## config.mk

```make
export PLATFORM = ihp-sg13g2
export DESIGN_NAME = booth_result_reader
export DESIGN_NICKNAME = d
export VERILOG_FILES = /design/src/rtl/booth_result_reader.sv
export SDC_FILE = /design/constraint.sdc
export NUM_CORES = 1
export LEC_CHECK = 0
export ABC_CLOCK_PERIOD_IN_PS = 2500
export BUFFER_PORTS_ARGS = -buffer_cell sg13g2_buf_4
export CAP_MARGIN = 10
export CORE_AREA = 22 22 85 88
export DETAILED_ROUTE_END_ITERATION = 10
export DIE_AREA = 0 0 107 110
export HOLD_SLACK_MARGIN = 0.15
export PLACE_DENSITY = 0.73
export SLEW_MARGIN = 20
export SYNTH_ARGS = -nofsm -noshare
export SYNTH_HDL_FRONTEND = slang
export SYNTH_SLANG_ARGS = --single-unit
```

## constraint.sdc

```tcl
create_clock -name clk -period 2.5 [get_ports clk]
set_input_delay 0.5 -clock clk [delete_from_list [all_inputs] [get_ports clk]]
set_output_delay 0.5 -clock clk [all_outputs]
set_load 0.05 [all_outputs]
```

## src/rtl/booth_result_reader.sv

```systemverilog
// rtl/booth_result_reader.sv - sequences A/Q bus enables, captures {A,Q} and hands the product off on valid/ready
module booth_result_reader #(
    parameter int W    = 8,
    parameter int TURN = 1
) (
    input  logic           clk,
    input  logic           rst_b,
    input  logic           start,
    input  logic [W-1:0]   ibus,
    output logic           ld_obus_a,
    output logic           ld_obus_q,
    output logic           busy,
    output logic [2*W-1:0] prod,
    output logic           prod_valid,
    input  logic           out_ready,
    output logic           rd_done
);

    typedef enum logic [4:0] {
        IDLE  = 5'b00001,
        RD_A  = 5'b00010,
        GAP   = 5'b00100,
        RD_Q  = 5'b01000,
        VALID = 5'b10000
    } state_t;

    localparam logic [1:0] TURN_LD = (TURN > 0) ? 2'(TURN - 1) : 2'd0;

    state_t     state;
    logic [1:0] turn_cnt;

    always_ff @(posedge clk or negedge rst_b) begin
        if (!rst_b) begin
            state    <= IDLE;
            turn_cnt <= 2'd0;
            prod     <= '0;
            rd_done  <= 1'b0;
        end else begin
            rd_done <= 1'b0;
            unique case (state)
                IDLE: begin
                    if (start) state <= RD_A;
                end
                RD_A: begin
                    prod[2*W-1:W] <= ibus;
                    if (TURN == 0) begin
                        state <= RD_Q;
                    end else begin
                        state    <= GAP;
                        turn_cnt <= TURN_LD;
                    end
                end
                GAP: begin
                    // counter loaded with TURN-1, so GAP lasts exactly TURN cycles
                    if (turn_cnt == 2'd0) state <= RD_Q;
                    else                  turn_cnt <= turn_cnt - 2'd1;
                end
                RD_Q: begin
                    prod[W-1:0] <= ibus;
                    state       <= VALID;
                end
                VALID: begin
                    if (out_ready) begin
                        rd_done <= 1'b1;
                        state   <= start ? RD_A : IDLE;
                    end
                end
                default: state <= IDLE;
            endcase
        end
    end

    // enables are raw one-hot state flops so they cannot glitch
    assign ld_obus_a  = state[1];
    assign ld_obus_q  = state[3];
    assign prod_valid = state[4];
    assign busy       = ~state[0];

endmodule

```

# --- Yosys cells after proc, flatten, opt, wreduce, memory -nomap -nowiden ---
# Cells that the tools add are included.
word_totals:
  reg_bits: 24
  in_bits: 12
  out_inout_bits: 21
classes:
  eq_ne: 9
  mux: 9
  addsub: 1
  n_reduce_logical: 4
  bitwise_logic: 1
op_table:
  columns: ["op", "count"]
  rows:
  - ["5-bit one-hot mux with 5 select lines", 1]
  - ["5-bit 2-to-1 mux", 3]
  - ["2-bit != test (second input constant)", 4]
  - ["5-bit by 1-bit equality test with 1-bit output (second input constant)", 1]
  - ["5-bit by 2-bit equality test with 1-bit output (second input constant)", 1]
  - ["5-bit by 3-bit equality test with 1-bit output (second input constant)", 1]
  - ["5-bit by 4-bit equality test with 1-bit output (second input constant)", 1]
  - ["5-bit equality test (second input constant)", 1]
  - ["2-bit 2-to-1 mux", 2]
  - ["2-bit one-hot mux with 2 select lines", 1]
  - ["3-bit AND reduction", 1]
  - ["2-bit logical NOT", 1]
  - ["1-bit 2-to-1 mux", 2]
  - ["2-bit AND reduction", 1]
  - ["2-bit nonzero test", 1]
  - ["2-bit by 1-bit subtractor with 2-bit output (second input constant)", 1]
  - ["1-bit inverter", 1]

# --- Logic depth before layout (Yosys ltp) ---
# Gate-level depths: netlist (run 1).
logic_depth:
  word_depth: 3
  ltp_mapped: 5

# --- Least setup slack after synthesis (run 1) ---
# No wires, ideal clock.
synth_timing:
  path_type: "register to register"
  from: "reg state[3]"
  to: "reg prod[0]"
  setup_slack_ns: 1.287
  arrival_ns: 1.088
  stages_incl_launch_ff: 4
  required_ns: 2.376
  cell_sequence: "dfrbpq_1 inv_1 nor4_2 mux2_2"
synth_between:
  elab_chain_len: 1
synth_lines:
  columns: ["item", "line", "rtl"]
  rows:
  - ["from (decl)", "29", "state_t state;"]
  - ["from (signal assigned)", "65", "state <= start ? RD_A : IDLE;"]
  - ["5-bit by 4-bit equality test with 1-bit output", "40", "unique case (state)"]
  - ["to (signal, indexed assignment)", "45", "prod[2*W-1:W] <= ibus;"]
  - ["to (signal, indexed assignment)", "59", "prod[W-1:0] <= ibus;"]
  - ["to (decl)", "13", "output logic [2*W-1:0] prod,"]
# Every way passes these cells.
# A chain may end at the register's enable or synchronous reset.

# --- Final worst setup path (run 1) ---
layout_timing:
  from: "reg state[2]"
  to: "reg prod[11]"
layout_between:
  elab_chain_len: 1
layout_lines:
  columns: ["item", "line"]
  rows:
  - ["5-bit by 2-bit equality test with 1-bit output", "40"]
# Every way passes these cells.

==> results of run 1 <==
[report_power, final]
| group | switching [mW] | internal (mW) |
|---|---|---|
| Clock | 0.0741 | 0.0401 |
| Sequential | 0.0635 | 0.716 |
| Combinational | 0.338 | 0.255 |
| Total | 0.475 | 1.01 |
[sequential cells by signal, summed over array words and instances, names as in the netlist]
register  flops
prod         16
state         5
rd_done       1
turn_cnt      2
[logic make-up after synthesis]
group / share of synthesized area, %
and+or+nand+nor: 13.18
buffers and inverters: 1.685
muxes: 16.65
AOI/OAI and AO/OA: 3.469
DFF: 64.22
xor gates and xnor gates: 0.7929
[area by class of cell]
cell class	count	area, sq um	share of cell area, %
Sequential cell	24	1176	49.50
Multi-Input combinational cell	46	624.2	26.28
Timing Repair Buffer	38	508.0	21.39
Clock buffer	5	45.36	1.910
Inverter	4	21.77	0.9167
[stage by stage]
stage | hold slack (ns) | setup slack [ns] | utilization [%] | instance area (sq um)
5_1_grt | 0.2987 | 0.9967 | 58.78 | 2375
4_1_cts | 0.2822 | 1.112 | 58.78 | 2375
3_5_place_dp | 0.2652 | 1.126 | 57.66 | 2330
6_report | 0.2794 | 1.114 | 58.78 | 2375
3_3_place_gp | 0.2619 | 1.179 | 57.66 | 2330
2_1_floorplan | 0.2518 | 1.287 | - | 1831
[layer usage]
layer | vias up | GRT usage (%)
Metal1 | 372 | -
Metal5 | - | 0
Metal3 | 5 | 5.828
Metal4 | 0 | 0
Metal2 | 315 | 11.93
[worst max-delay path by stage]
stage / start / to / slack (ns) / cells after the start
after floorplan: state[3]$_DFFE_PN0P_ / prod[0]$_DFFE_PN0P_ / 1.29 / 3
after global placement: state[2]$_DFFE_PN0P_ / prod[13]$_DFFE_PN0P_ / 1.18 / 4
after detailed placement: state[2]$_DFFE_PN0P_ / prod[10]$_DFFE_PN0P_ / 1.13 / 4
after CTS: state[2]$_DFFE_PN0P_ / prod[10]$_DFFE_PN0P_ / 1.11 / 4
after global routing: state[0]$_DFFE_PN1P_ / prod[11]$_DFFE_PN0P_ / 1.0 / 4
final: state[2]$_DFFE_PN0P_ / prod[11]$_DFFE_PN0P_ / 1.11 / 4
[placed cells by master, fill, tap and decap left out]
cell type / instances
sg13g2_and4_2: 1
sg13g2_and2_1: 1
sg13g2_or2_1: 1
sg13g2_inv_1: 4
sg13g2_nor4_2: 1
sg13g2_buf_2: 5
sg13g2_nand2b_1: 1
sg13g2_mux2_2: 8
sg13g2_dfrbpq_1: 24
sg13g2_nor4_1: 3
sg13g2_buf_1: 6
sg13g2_o21ai_1: 4
sg13g2_buf_4: 32
sg13g2_nand3_1: 2
sg13g2_nor2_1: 2
sg13g2_or2_2: 1
sg13g2_xnor2_1: 1
sg13g2_a221oi_1: 1
sg13g2_or3_1: 1
sg13g2_nor2b_1: 2
sg13g2_a21o_1: 1
sg13g2_nor3_1: 2
sg13g2_nand2b_2: 1
sg13g2_nand2_1: 3
sg13g2_and4_1: 1
sg13g2_mux2_1: 8
==> out/results.md, run 1 <==
| Step | Result | This run |
| --- | --- | --- |
| setup path | Arrival time reported for the critical path endpoint | 1.46 ns |
| pwr | Leakage power total | 123.8 nW |
| clock tree | Maximum buffer depth of the clock tree | 2 |
| clock tree | Resize count post-CTS | 0 |
| yosys | Avg Inst Size Synth | 24.41 sq um |
| floorplanning | Initial cell density of the core | 45.31% |
| setup path | Kind of cell with the highest combined delay on the critical path | simple AND/OR/NAND/NOR gates |
| placed design | Port Buffer Count | 32 |
| sta | Tightest slew margin relative to the limit | 79.68% |
| setup path | Endpoint required time on the critical path | 2.58 ns |
| route | DR WL Metal4 | 22 um |
| setup path | Startpoint type of the worst setup path | register |
| yosys | Cell area after synthesis | 0.001831 sq mm |
| hold path | Hold Path Stages | 1 |
| clock tree | Setup repair bufs after CTS | 0 |
| finish | Layout overhead on the synthesized area | 29.73% |
| yosys | Most repeated cell in the gate-level netlist after synthesis | sg13g2_dfrbpq_1 |
| hold path | Worst hold path class | register to register |
| setup path | Capture instance of the worst register-to-register path | prod[11]$_DFFE_PN0P_ |
| global route | Largest net degree at the start of global routing | 9 |
| sta | Layout Skew | 0.003249 ns |
| flow run | Count of max-cap constraint violations | 0 |
| sta | Time the final worst path needs with I/O delays and setup | 1.386 ns |
| sta | Final Slew Violations | 0 |
| setup path | Critical Path End Type | register |
| yosys | Commonest cells post-synth | sg13g2_dfrbpq_1 (24), sg13g2_mux2_1 (8), sg13g2_mux2_2 (8), sg13g2_inv_1 (4), sg13g2_o21ai_1 (4) |
| floorplanning | Top-level port count | 33 |
| finish | Layout fillers | 199 |
| global route | First-pass GRT wire length | 5.234 mm |
| sta | Portion of the clock cycle consumed by the worst path in the final layout | 55.43% |
| setup path | Reg2reg setup slack | 1.11 ns |
| clock tree | Root Driver | sg13g2_buf_2 |
| yosys | Largest cells by area after synthesis | sg13g2_dfrbpq_1 (64%), sg13g2_mux2_2 (8.7%), sg13g2_mux2_1 (7.9%), sg13g2_o21ai_1 (2.0%), sg13g2_nor4_1 (1.8%) |
| yosys | Proportion of netlist area held by the largest area contributor | 64.22% |
| setup path | Cell depth of the worst flop-to-flop path | 4 |
| sta | Number of max-fanout violations in the final report | 0 |
| finish | Total number of nets in the final design | 131 |
| floorplanning | Count of standard-cell rows | 17 |
| clock tree | Clock tree from TritonCTS | done |
| route | Initial DRT Pass Iterations | 4 |
| yosys | Post-synthesis cell type count | 24 |
| yosys | Leading register cell type out of synthesis | sg13g2_dfrbpq_1 |
| finish | Antenna Diode Count | 0 |
| setup path | Startpoint of the worst-slack reg-to-reg timing path | state[2]$_DFFE_PN0P_ |
| route | Top routing layer in use | Metal4 |
| setup path | Delay of the slowest cell on the worst path | 0.41 ns |
| global route | Total global-route track usage | 4.268% |
| sta | Highest achievable clock rate | 721.6 MHz |
| setup path | Crit-path max FO | 8 |
| global route | Antenna violations before repair | 0 |
| yosys | Count of mapped cells out of synthesis | 75 |
| yosys | Warnings from Yosys | 1 |
| floorplanning | Num tapcells | 0 |
| floorplanning | Floorplan die height | 110 um |
| placed design | Dpl cells | 112 |
| clock tree | Total clock sinks | 24 |
| route | Starting DRC count in detailed routing | 45 |
| yosys | Net count of the mapped netlist | 87 |
| route | Via density per instance | 5.915 |
| yosys | Synth Register Bits | 24 |
| route | DRC violation count after routing | 0 |
| outcome | Run status | completed |
| hold path | Startpoint of the most critical hold path | turn_cnt[1]$_DFFE_PN0P_ |
| clock tree | Number of clock buffers inserted by TritonCTS | 5 |
| setup path | Cell with the biggest individual delay on the critical path | sg13g2_nor4_1 |
| setup path | Crit path cell chain | nand2b_2, nor4_1, buf_1, mux2_1 |
| route | Number of routed nets with antenna violations | 0 |
| route | Total Wirelength | 3.384 mm |
| placed design | Half-perimeter wire length of the detailed placement result | 2.749 mm |
| pwr | Power density of the placed cells | 625.6 mW/mm^2 |
| floorplanning | Width of the chip | 107 um |
| clock tree | # hold bufs at CTS | 0 |
| clock tree | Skew-Pair Late Insertion Delay | 0.19 ns |
| route | Wire length per cell | 28.92 um |
| hold path | Worst hold endpoint | state[3]$_DFFE_PN0P_ |
| sta | Least-Margin Pin Slew | 0.5095 ns |
| route | Detailed-routed wire length on Metal3 | 1.349 mm |
| setup path | Count of buffer and inverter cells on the critical path | 1 |
| sta | Final Setup Violations | 0 |
| sta | Final number of hold-violating endpoints | 0 |
| sta | Unrepaired setup endpoints after global routing | false |
| global route | GR Overflow Total | 0 |
| sta | Setup TNS | 0 ns |
| finish | Fraction of final layout cells with drive strength greater than 1 | 41.88% |
| placed design | Final estimated routing congestion in global placement | 0.5079 |
| yosys | Dominant cell type by area after synthesis | sg13g2_dfrbpq_1 |
| floorplanning | Area of the core | 0.004041 sq mm |
| route | Length of routed wiring on Metal2 | 2.012 mm |
| clock tree | Clock transition at path regs | 0.07 ns |
| yosys | Sequential-to-total area share from yosys stat | 64.22% |
| setup path | Critical path start-end classification | register to register |
| pwr | Largest voltage drop on the vdd net | 3.569 mV |
| pwr | Power Total | 1.486 mW |
| finish | Final cell count without fillers | 117 |
| clock tree | Maximum level of the CTS H-tree | 2 |
| route | Detailed-route via count | 692 |
| global route | Number of global-route vias before repair | 729 |
| floorplanning | Die ar. | 0.01177 sq mm |
(Power assumes the default switching activity.)
==> inputs of run 2 (changes only) <==
Settings changed: ABC_CLOCK_PERIOD_IN_PS 2500 to 1290.
Clock period 2.5 ns to 1.29 ns, I/O delays scaled along.
==> out/results.md, run 2 (synthesis results as in run 1) <==
| Step | Result | This run | vs previous |
| --- | --- | --- | --- |
| outcome | Run status | completed | unchanged |
| route | DRC violation count after routing | 0 | unchanged |
| pwr | Leakage power total | 121.2 nW | was 123.8 nW |
| finish | Layout overhead on the synthesized area | 30.52% | was 29.73% |
| sta | Tightest slew margin relative to the limit | 88.30% | was 79.68% |
| sta | Final Slew Violations | 0 | unchanged |
| sta | Least-Margin Pin Slew | 0.2933 ns | was 0.5095 ns |
| finish | Most common library cell in the layout ignoring fill and taps | sg13g2_buf_4 | unchanged |
| global route | Antenna violations before repair | 0 | unchanged |
| sta | Highest achievable clock rate | 884.0 MHz | was 721.6 MHz |
| placed design | Final estimated routing congestion in global placement | 0.4910 | was 0.5079 |
| floorplanning | Initial cell density of the core | 45.31% | unchanged |
| floorplanning | Num tapcells | 0 | unchanged |
| hold path | Hold Path Stages | 2 | was 1 |
| sta | Final Setup Violations | 0 | unchanged |
| finish | Largest regs | prod (16), state (5), turn_cnt (2) | unchanged |
| clock tree | Root Driver | sg13g2_buf_2 | unchanged |
| floorplanning | Top-level port count | 33 | unchanged |
| pwr | Clock network fraction of total power | 7.5% | was 7.7% |
| pwr | Switching part of the total | 31.84% | was 31.97% |
| clock tree | Setup repair bufs after CTS | 0 | unchanged |
| flow run | Count of max-cap constraint violations | 0 | unchanged |
| setup path | Reg2reg setup slack | 0.16 ns | was 1.11 ns |
| pwr | Portion of total power attributed to sequential cells | 52.5% | about the same |
| floorplanning | Width of the chip | 107 um | unchanged |
| floorplanning | Die ar. | 0.01177 sq mm | unchanged |
| setup path | Startpoint type of the worst setup path | register | unchanged |
| setup path | Crit-path max FO | 6 | was 8 |
| floorplanning | Floorplan die height | 110 um | unchanged |
| route | Detailed-route via count | 690 | was 692 |
| clock tree | Number of clock buffers inserted by TritonCTS | 5 | unchanged |
| finish | Fraction of final layout cells with drive strength greater than 1 | 41.18% | was 41.88% |
| clock tree | Maximum level of the CTS H-tree | 2 | unchanged |
| finish | Reg with most FFs | prod | unchanged |
| global route | First-pass GRT wire length | 5.292 mm | was 5.234 mm |
| placed design | Port Buffer Count | 32 | unchanged |
| hold path | Worst hold path class | input pin to register | was register to register |
| setup path | Arrival time reported for the critical path endpoint | 1.21 ns | was 1.46 ns |
| sta | Unrepaired setup endpoints after global routing | false | unchanged |
| global route | Total global-route track usage | 4.331% | was 4.268% |
| route | Via density per instance | 5.798 | was 5.915 |
| clock tree | Clock tree from TritonCTS | done | unchanged |
| pwr | Combinational share of power | 40.0% | was 39.9% |
| sta | Layout Skew | 0.005306 ns | was 0.003249 ns |
| route | Initial DRT Pass Iterations | 2 | was 4 |
| clock tree | # hold bufs at CTS | 0 | unchanged |
| placed design | Dpl cells | 114 | was 112 |
| global route | Number of global-route vias before repair | 797 | was 729 |
| finish | Final cell count without fillers | 119 | was 117 |
| clock tree | Skew-Pair Late Insertion Delay | 0.19 ns | about the same |
| sta | Portion of the clock cycle consumed by the worst path in the final layout | 87.69% | was 55.43% |
| pwr | Power density of the placed cells | 1204 mW/mm^2 | was 625.6 mW/mm^2 |
| route | Total Wirelength | 3.382 mm | was 3.384 mm |
| setup path | Critical Path End Type | register | unchanged |
| finish | Commonest cells after routing, fill and taps aside | sg13g2_buf_4 (32), sg13g2_dfrbpq_1 (24), sg13g2_mux2_1 (8), sg13g2_mux2_2 (8), sg13g2_buf_1 (8) | was sg13g2_buf_4 (32), sg13g2_dfrbpq_1 (24), sg13g2_mux2_1 (8), sg13g2_mux2_2 (8), sg13g2_buf_1 (6) |
| clock tree | Maximum buffer depth of the clock tree | 2 | unchanged |
| setup path | Endpoint required time on the critical path | 1.37 ns | was 2.58 ns |
| floorplanning | Count of standard-cell rows | 17 | unchanged |
| pwr | Net load switching power | 0.9163 mW | was 0.4751 mW |
| sta | Time the final worst path needs with I/O delays and setup | 1.131 ns | was 1.386 ns |
| global route | GR Overflow Total | 0 | unchanged |
| sta | Final number of hold-violating endpoints | 0 | unchanged |
| setup path | Cell depth of the worst flop-to-flop path | 4 | unchanged |
| route | Number of routed nets with antenna violations | 0 | unchanged |
| placed design | Half-perimeter wire length of the detailed placement result | 2.832 mm | was 2.749 mm |
| sta | Setup TNS | 0 ns | unchanged |
| sta | Number of max-fanout violations in the final report | 0 | unchanged |
| route | Starting DRC count in detailed routing | 54 | was 45 |
| clock tree | Total clock sinks | 24 | unchanged |
| finish | Antenna Diode Count | 0 | unchanged |
| finish | Largest register FFs | 16 | unchanged |
| route | Wire length per cell | 28.42 um | was 28.92 um |
| pwr | Cell internal pwr | 1.962 mW | was 1.011 mW |
| clock tree | Clock transition at path regs | 0.07 ns | about the same |
| setup path | Critical path start-end classification | register to register | unchanged |
| floorplanning | Area of the core | 0.004041 sq mm | unchanged |
| global route | Largest net degree at the start of global routing | 9 | unchanged |
| pwr | Largest voltage drop on the vdd net | 10.37 mV | was 3.569 mV |
| clock tree | Resize count post-CTS | 0 | unchanged |
| finish | Total number of nets in the final design | 133 | was 131 |
-- run 2: cell count changes in the layout (fill, tap and decap cells not counted) --
cell	change
sg13g2_buf_1	+2
-- run 2: worst paths after layout --
kind / startpoint / to
worst min-delay path: out_ready / rd_done$_DFF_PN0_
min in group asynchronous: rst_b / prod[13]$_DFFE_PN0P_
worst max register to register: state[2]$_DFFE_PN0P_ / prod[9]$_DFFE_PN0P_
max in group asynchronous: rst_b / turn_cnt[1]$_DFFE_PN0P_
worst max-delay path: state[2]$_DFFE_PN0P_ / prod[9]$_DFFE_PN0P_
worst min register to register: turn_cnt[1]$_DFFE_PN0P_ / state[3]$_DFFE_PN0P_
-- run 2: power by group through the flow --
| stage | combinational, mW | clock [mW] | sequential [mW] |
|---|---|---|---|
| 5_1_grt | 1.22 | 0.249 | 1.53 |
| 3_3_place_gp | 1.14 | 0 | 1.53 |
| 6_report | 1.15 | 0.217 | 1.51 |
| 2_1_floorplan | 0.330 | 0 | 1.92 |
| 3_5_place_dp | 1.17 | 0 | 1.53 |
| 4_1_cts | 1.17 | 0.223 | 1.51 |
-- run 2: final cells by class --
| class | count | area [sq um] |
|---|---|---|
| fillers | 209 | 1651 |
| flip-flops and latches | 24 | 1176 |
| multi-input cells | 46 | 624.2 |
| repair buffers | 40 | 522.5 |
| clock buffers | 5 | 45.36 |
| inverters | 4 | 21.77 |
-- run 2: worst max-delay path: stages (launching register included) --
cell,delay (ns)
sg13g2_dfrbpq_1,0.22
sg13g2_nand2b_2,0.14
sg13g2_nor4_1,0.23
sg13g2_buf_1,0.23
sg13g2_mux2_1,0.20
-- run 2: metrics by stage --
| step | hold slack, ns | worst slack (ns) | instance area (sq um) | power (mW) | utilization, % |
|---|---|---|---|---|---|
| after floorplan | 0.2518 | 0.07741 | 1831 | 2.252 | - |
| after global placement | 0.2727 | 0.2627 | 2344 | 2.669 | 58.02 |
| after detailed placement | 0.2756 | 0.1651 | 2344 | 2.700 | 58.02 |
| after CTS | 0.2209 | 0.1456 | 2390 | 2.905 | 59.14 |
| after global routing | 0.2070 | 0.06319 | 2390 | 3.001 | 59.14 |
| final | 0.2298 | 0.1588 | 2390 | 2.878 | 59.14 |
-- run 2: layer usage --
layer / global-route usage [%] / wire length (um) / vias to the layer above
Metal4: 0 / 18 / 0
Metal2: 11.23 / 2053 / 306
Metal5: 0 / 0 / -
Metal3: 6.592 / 1310 / 5
Metal1: - / - / 379
==> inputs of run 3 (changes only) <==
Settings changed: ABC_CLOCK_PERIOD_IN_PS 1290 to 1000, CORE_AREA 22 22 85 88 to not set, CORE_MARGIN set to 22, CORE_UTILIZATION set to 45, DIE_AREA 0 0 107 110 to not set.
Clock period 1.29 ns to 1 ns, I/O delays scaled along.
==> out/results.md, run 3 (synthesis results as in run 1) <==
| Step | Result | This run | vs previous |
| --- | --- | --- | --- |
| floorplanning | Die ar. | 0.01162 sq mm | was 0.01177 sq mm |
| pwr | Clock network fraction of total power | 8.4% | was 7.5% |
| flow run | Count of max-cap constraint violations | 0 | unchanged |
| route | DRC violation count after routing | 0 | unchanged |
| setup path | Cell with the biggest individual delay on the critical path | sg13g2_dfrbpq_2 | was sg13g2_nor4_1 |
| sta | Highest achievable clock rate | 1054 MHz | was 884.0 MHz |
| finish | Largest register FFs | 16 | unchanged |
| finish | Reg with most FFs | prod | unchanged |
| placed design | Dpl cells | 118 | was 114 |
| floorplanning | Initial cell density of the core | 47.77% | was 45.31% |
| finish | Most common library cell in the layout ignoring fill and taps | sg13g2_buf_4 | unchanged |
| pwr | Portion of total power attributed to sequential cells | 50.6% | was 52.5% |
| route | Detailed-routed wire length on Metal3 | 1.494 mm | was 1.310 mm |
| clock tree | Maximum buffer depth of the clock tree | 2 | unchanged |
| finish | Antenna Diode Count | 0 | unchanged |
| setup path | Startpoint type of the worst setup path | register | unchanged |
| setup path | Count of buffer and inverter cells on the critical path | 2 | was 1 |
| clock tree | Clock tree from TritonCTS | done | unchanged |
| placed design | Cell area after placement | 0.002384 sq mm | was 0.002344 sq mm |
| floorplanning | Area of the core | 0.003832 sq mm | was 0.004041 sq mm |
| sta | Tightest slew margin relative to the limit | 90.90% | was 88.30% |
| setup path | Critical path start-end classification | register to register | unchanged |
| sta | Time the final worst path needs with I/O delays and setup | 0.9490 ns | was 1.131 ns |
| placed design | Final estimated routing congestion in global placement | 0.4950 | was 0.4910 |
| setup path | Delay of the slowest cell on the worst path | 0.20 ns | was 0.23 ns |
| global route | Antenna violations before repair | 0 | unchanged |
| route | Number of routed nets with antenna violations | 0 | unchanged |
| clock tree | Clock transition at path regs | 0.07 ns | about the same |
| route | DR WL Metal4 | 148 um | was 18 um |
| setup path | Endpoint required time on the critical path | 1.08 ns | was 1.37 ns |
| global route | First-pass GRT wire length | 5.040 mm | was 5.292 mm |
| pwr | Largest voltage drop on the vdd net | 8.763 mV | was 10.37 mV |
| finish | Commonest cells after routing, fill and taps aside | sg13g2_buf_4 (32), sg13g2_dfrbpq_1 (20), sg13g2_buf_1 (12) | was sg13g2_buf_4 (32), sg13g2_dfrbpq_1 (24), sg13g2_mux2_1 (8), sg13g2_mux2_2 (8), sg13g2_buf_1 (8) |
| finish | Final cell count without fillers | 129 | was 119 |
| floorplanning | Top-level port count | 33 | unchanged |
| global route | Largest net degree at the start of global routing | 9 | unchanged |
| route | Starting DRC count in detailed routing | 70 | was 54 |
| pwr | Switching part of the total | 31.45% | was 31.84% |
| finish | Largest regs | prod (16), state (5), turn_cnt (2) | unchanged |
| sta | Final number of hold-violating endpoints | 0 | unchanged |
| sta | Final Slew Violations | 0 | unchanged |
| finish | Total number of nets in the final design | 140 | was 133 |
| route | Wire length per cell | 26.60 um | was 28.42 um |
| sta | Layout Skew | 0.006054 ns | was 0.005306 ns |
| finish | Layout overhead on the synthesized area | 36.27% | was 30.52% |
| floorplanning | Count of standard-cell rows | 16 | was 17 |
| route | Total Wirelength | 3.432 mm | was 3.382 mm |
| route | Detailed-route via count | 758 | was 690 |
| pwr | Leakage power total | 101.4 nW | was 121.2 nW |
| setup path | Crit path cell chain | buf_1, nor4_2, buf_2, mux2_2 | was nand2b_2, nor4_1, buf_1, mux2_1 |
| clock tree | Root Driver | sg13g2_buf_2 | unchanged |
| placed design | Port Buffer Count | 32 | unchanged |
| placed design | Half-perimeter wire length of the detailed placement result | 2.785 mm | was 2.832 mm |
| clock tree | Number of clock buffers inserted by TritonCTS | 5 | unchanged |
| clock tree | Maximum level of the CTS H-tree | 2 | unchanged |
| hold path | Worst hold path class | input pin to async pin | was input pin to register |
| floorplanning | Width of the chip | 107.8 um | was 107 um |
| setup path | Kind of cell with the highest combined delay on the critical path | buffers and inverters | was simple AND/OR/NAND/NOR gates |
| finish | Fraction of final layout cells with drive strength greater than 1 | 45.74% | was 41.18% |
| clock tree | Total clock sinks | 24 | unchanged |
| setup path | Arrival time reported for the critical path endpoint | 1.03 ns | was 1.21 ns |
| route | Initial DRT Pass Iterations | 4 | was 2 |
| clock tree | Skew-Pair Late Insertion Delay | 0.20 ns | was 0.19 ns |
| route | Via density per instance | 5.876 | was 5.798 |
| pwr | Cell internal pwr | 2.614 mW | was 1.962 mW |
| global route | Number of global-route vias before repair | 767 | was 797 |
| pwr | Net load switching power | 1.199 mW | was 0.9163 mW |
| pwr | Combinational share of power | 41.0% | was 40.0% |
| sta | Number of max-fanout violations in the final report | 0 | unchanged |
| sta | Unrepaired setup endpoints after global routing | true | was false |
| sta | Portion of the clock cycle consumed by the worst path in the final layout | 94.90% | was 87.69% |
| sta | Final Setup Violations | 0 | unchanged |
| setup path | Crit-path max FO | 5 | was 6 |
| setup path | Critical Path End Type | register | unchanged |
| finish | Summed area of non-filler cells in the final layout | 0.002495 sq mm | was 0.002390 sq mm |
| floorplanning | Num tapcells | 0 | unchanged |
| pwr | Power density of the placed cells | 1528 mW/mm^2 | was 1204 mW/mm^2 |
| floorplanning | Floorplan die height | 107.8 um | was 110 um |
| route | Length of routed wiring on Metal2 | 1.790 mm | was 2.053 mm |
| sta | Least-Margin Pin Slew | 0.2283 ns | was 0.2933 ns |
| global route | Total global-route track usage | 4.371% | was 4.331% |
| outcome | Run status | completed | unchanged |
| global route | GR Overflow Total | 0 | unchanged |
[run 3: per-stage QoR]
stage               hold slack, ns  util (%)  setup slack [ns]  TNS (ns)  power, mW
CTS                         0.1562     63.97           0.02648         0      3.822
global placement            0.2716     62.22           0.06821         0      3.484
global route                0.1537     65.10          -0.04159  -0.05680      3.978
detailed placement          0.2890     62.22           0.02940         0      3.509
finish                      0.1849     65.10           0.05095         0      3.813
floorplan                   0.2518         -           -0.1134    -1.160      2.914
[run 3: area by class of cell]
class	count	area, sq um
inverter	4	21.77
multi-input combinational	46	631.4
clock buffer	8	67.13
sequential	24	1183
timing repair buffer	47	591.5
fill	191	1337
[run 3: power by group through the flow]
stage | Sequential, mW | Clock (mW) | Combinational (mW)
2_1_floorplan | 2.49 | 0 | 0.425
3_3_place_gp | 1.96 | 0 | 1.52
3_5_place_dp | 1.97 | 0 | 1.54
4_1_cts | 1.94 | 0.331 | 1.55
5_1_grt | 1.96 | 0.365 | 1.66
6_report | 1.93 | 0.319 | 1.56
[run 3: routing by layer]
layer	GRT usage, %	part of all wire, %
Metal3	6.505	44
Metal4	0	4.3
Metal5	0	0
Metal2	11.66	52
[run 3: worst paths after layout]
path                                          from              endpoint  slack [ns]  depth (start not counted)
max                           state[1]$_DFFE_PN0P_   prod[6]$_DFFE_PN0P_        0.05                          4
min                                          rst_b  prod[14]$_DFFE_PN0P_        0.18                          1
max reg2reg                   state[1]$_DFFE_PN0P_   prod[6]$_DFFE_PN0P_        0.05                          4
min reg2reg                turn_cnt[1]$_DFFE_PN0P_  state[3]$_DFFE_PN0P_        0.30                          1
max in group asynchronous                    rst_b  state[2]$_DFFE_PN0P_        0.52                          2
min in group clk                           ibus[4]  prod[12]$_DFFE_PN0P_        0.19                          2
[run 3: repair_timing]
item / 4_1_cts / 5_1_grt
setup buffers: 0 / 2
gates resized for setup: 0 / 4
endpoints found under the setup margin: 0 / 9
hold buffers: 0 / 1
hold endpoints to repair: 0 / 1
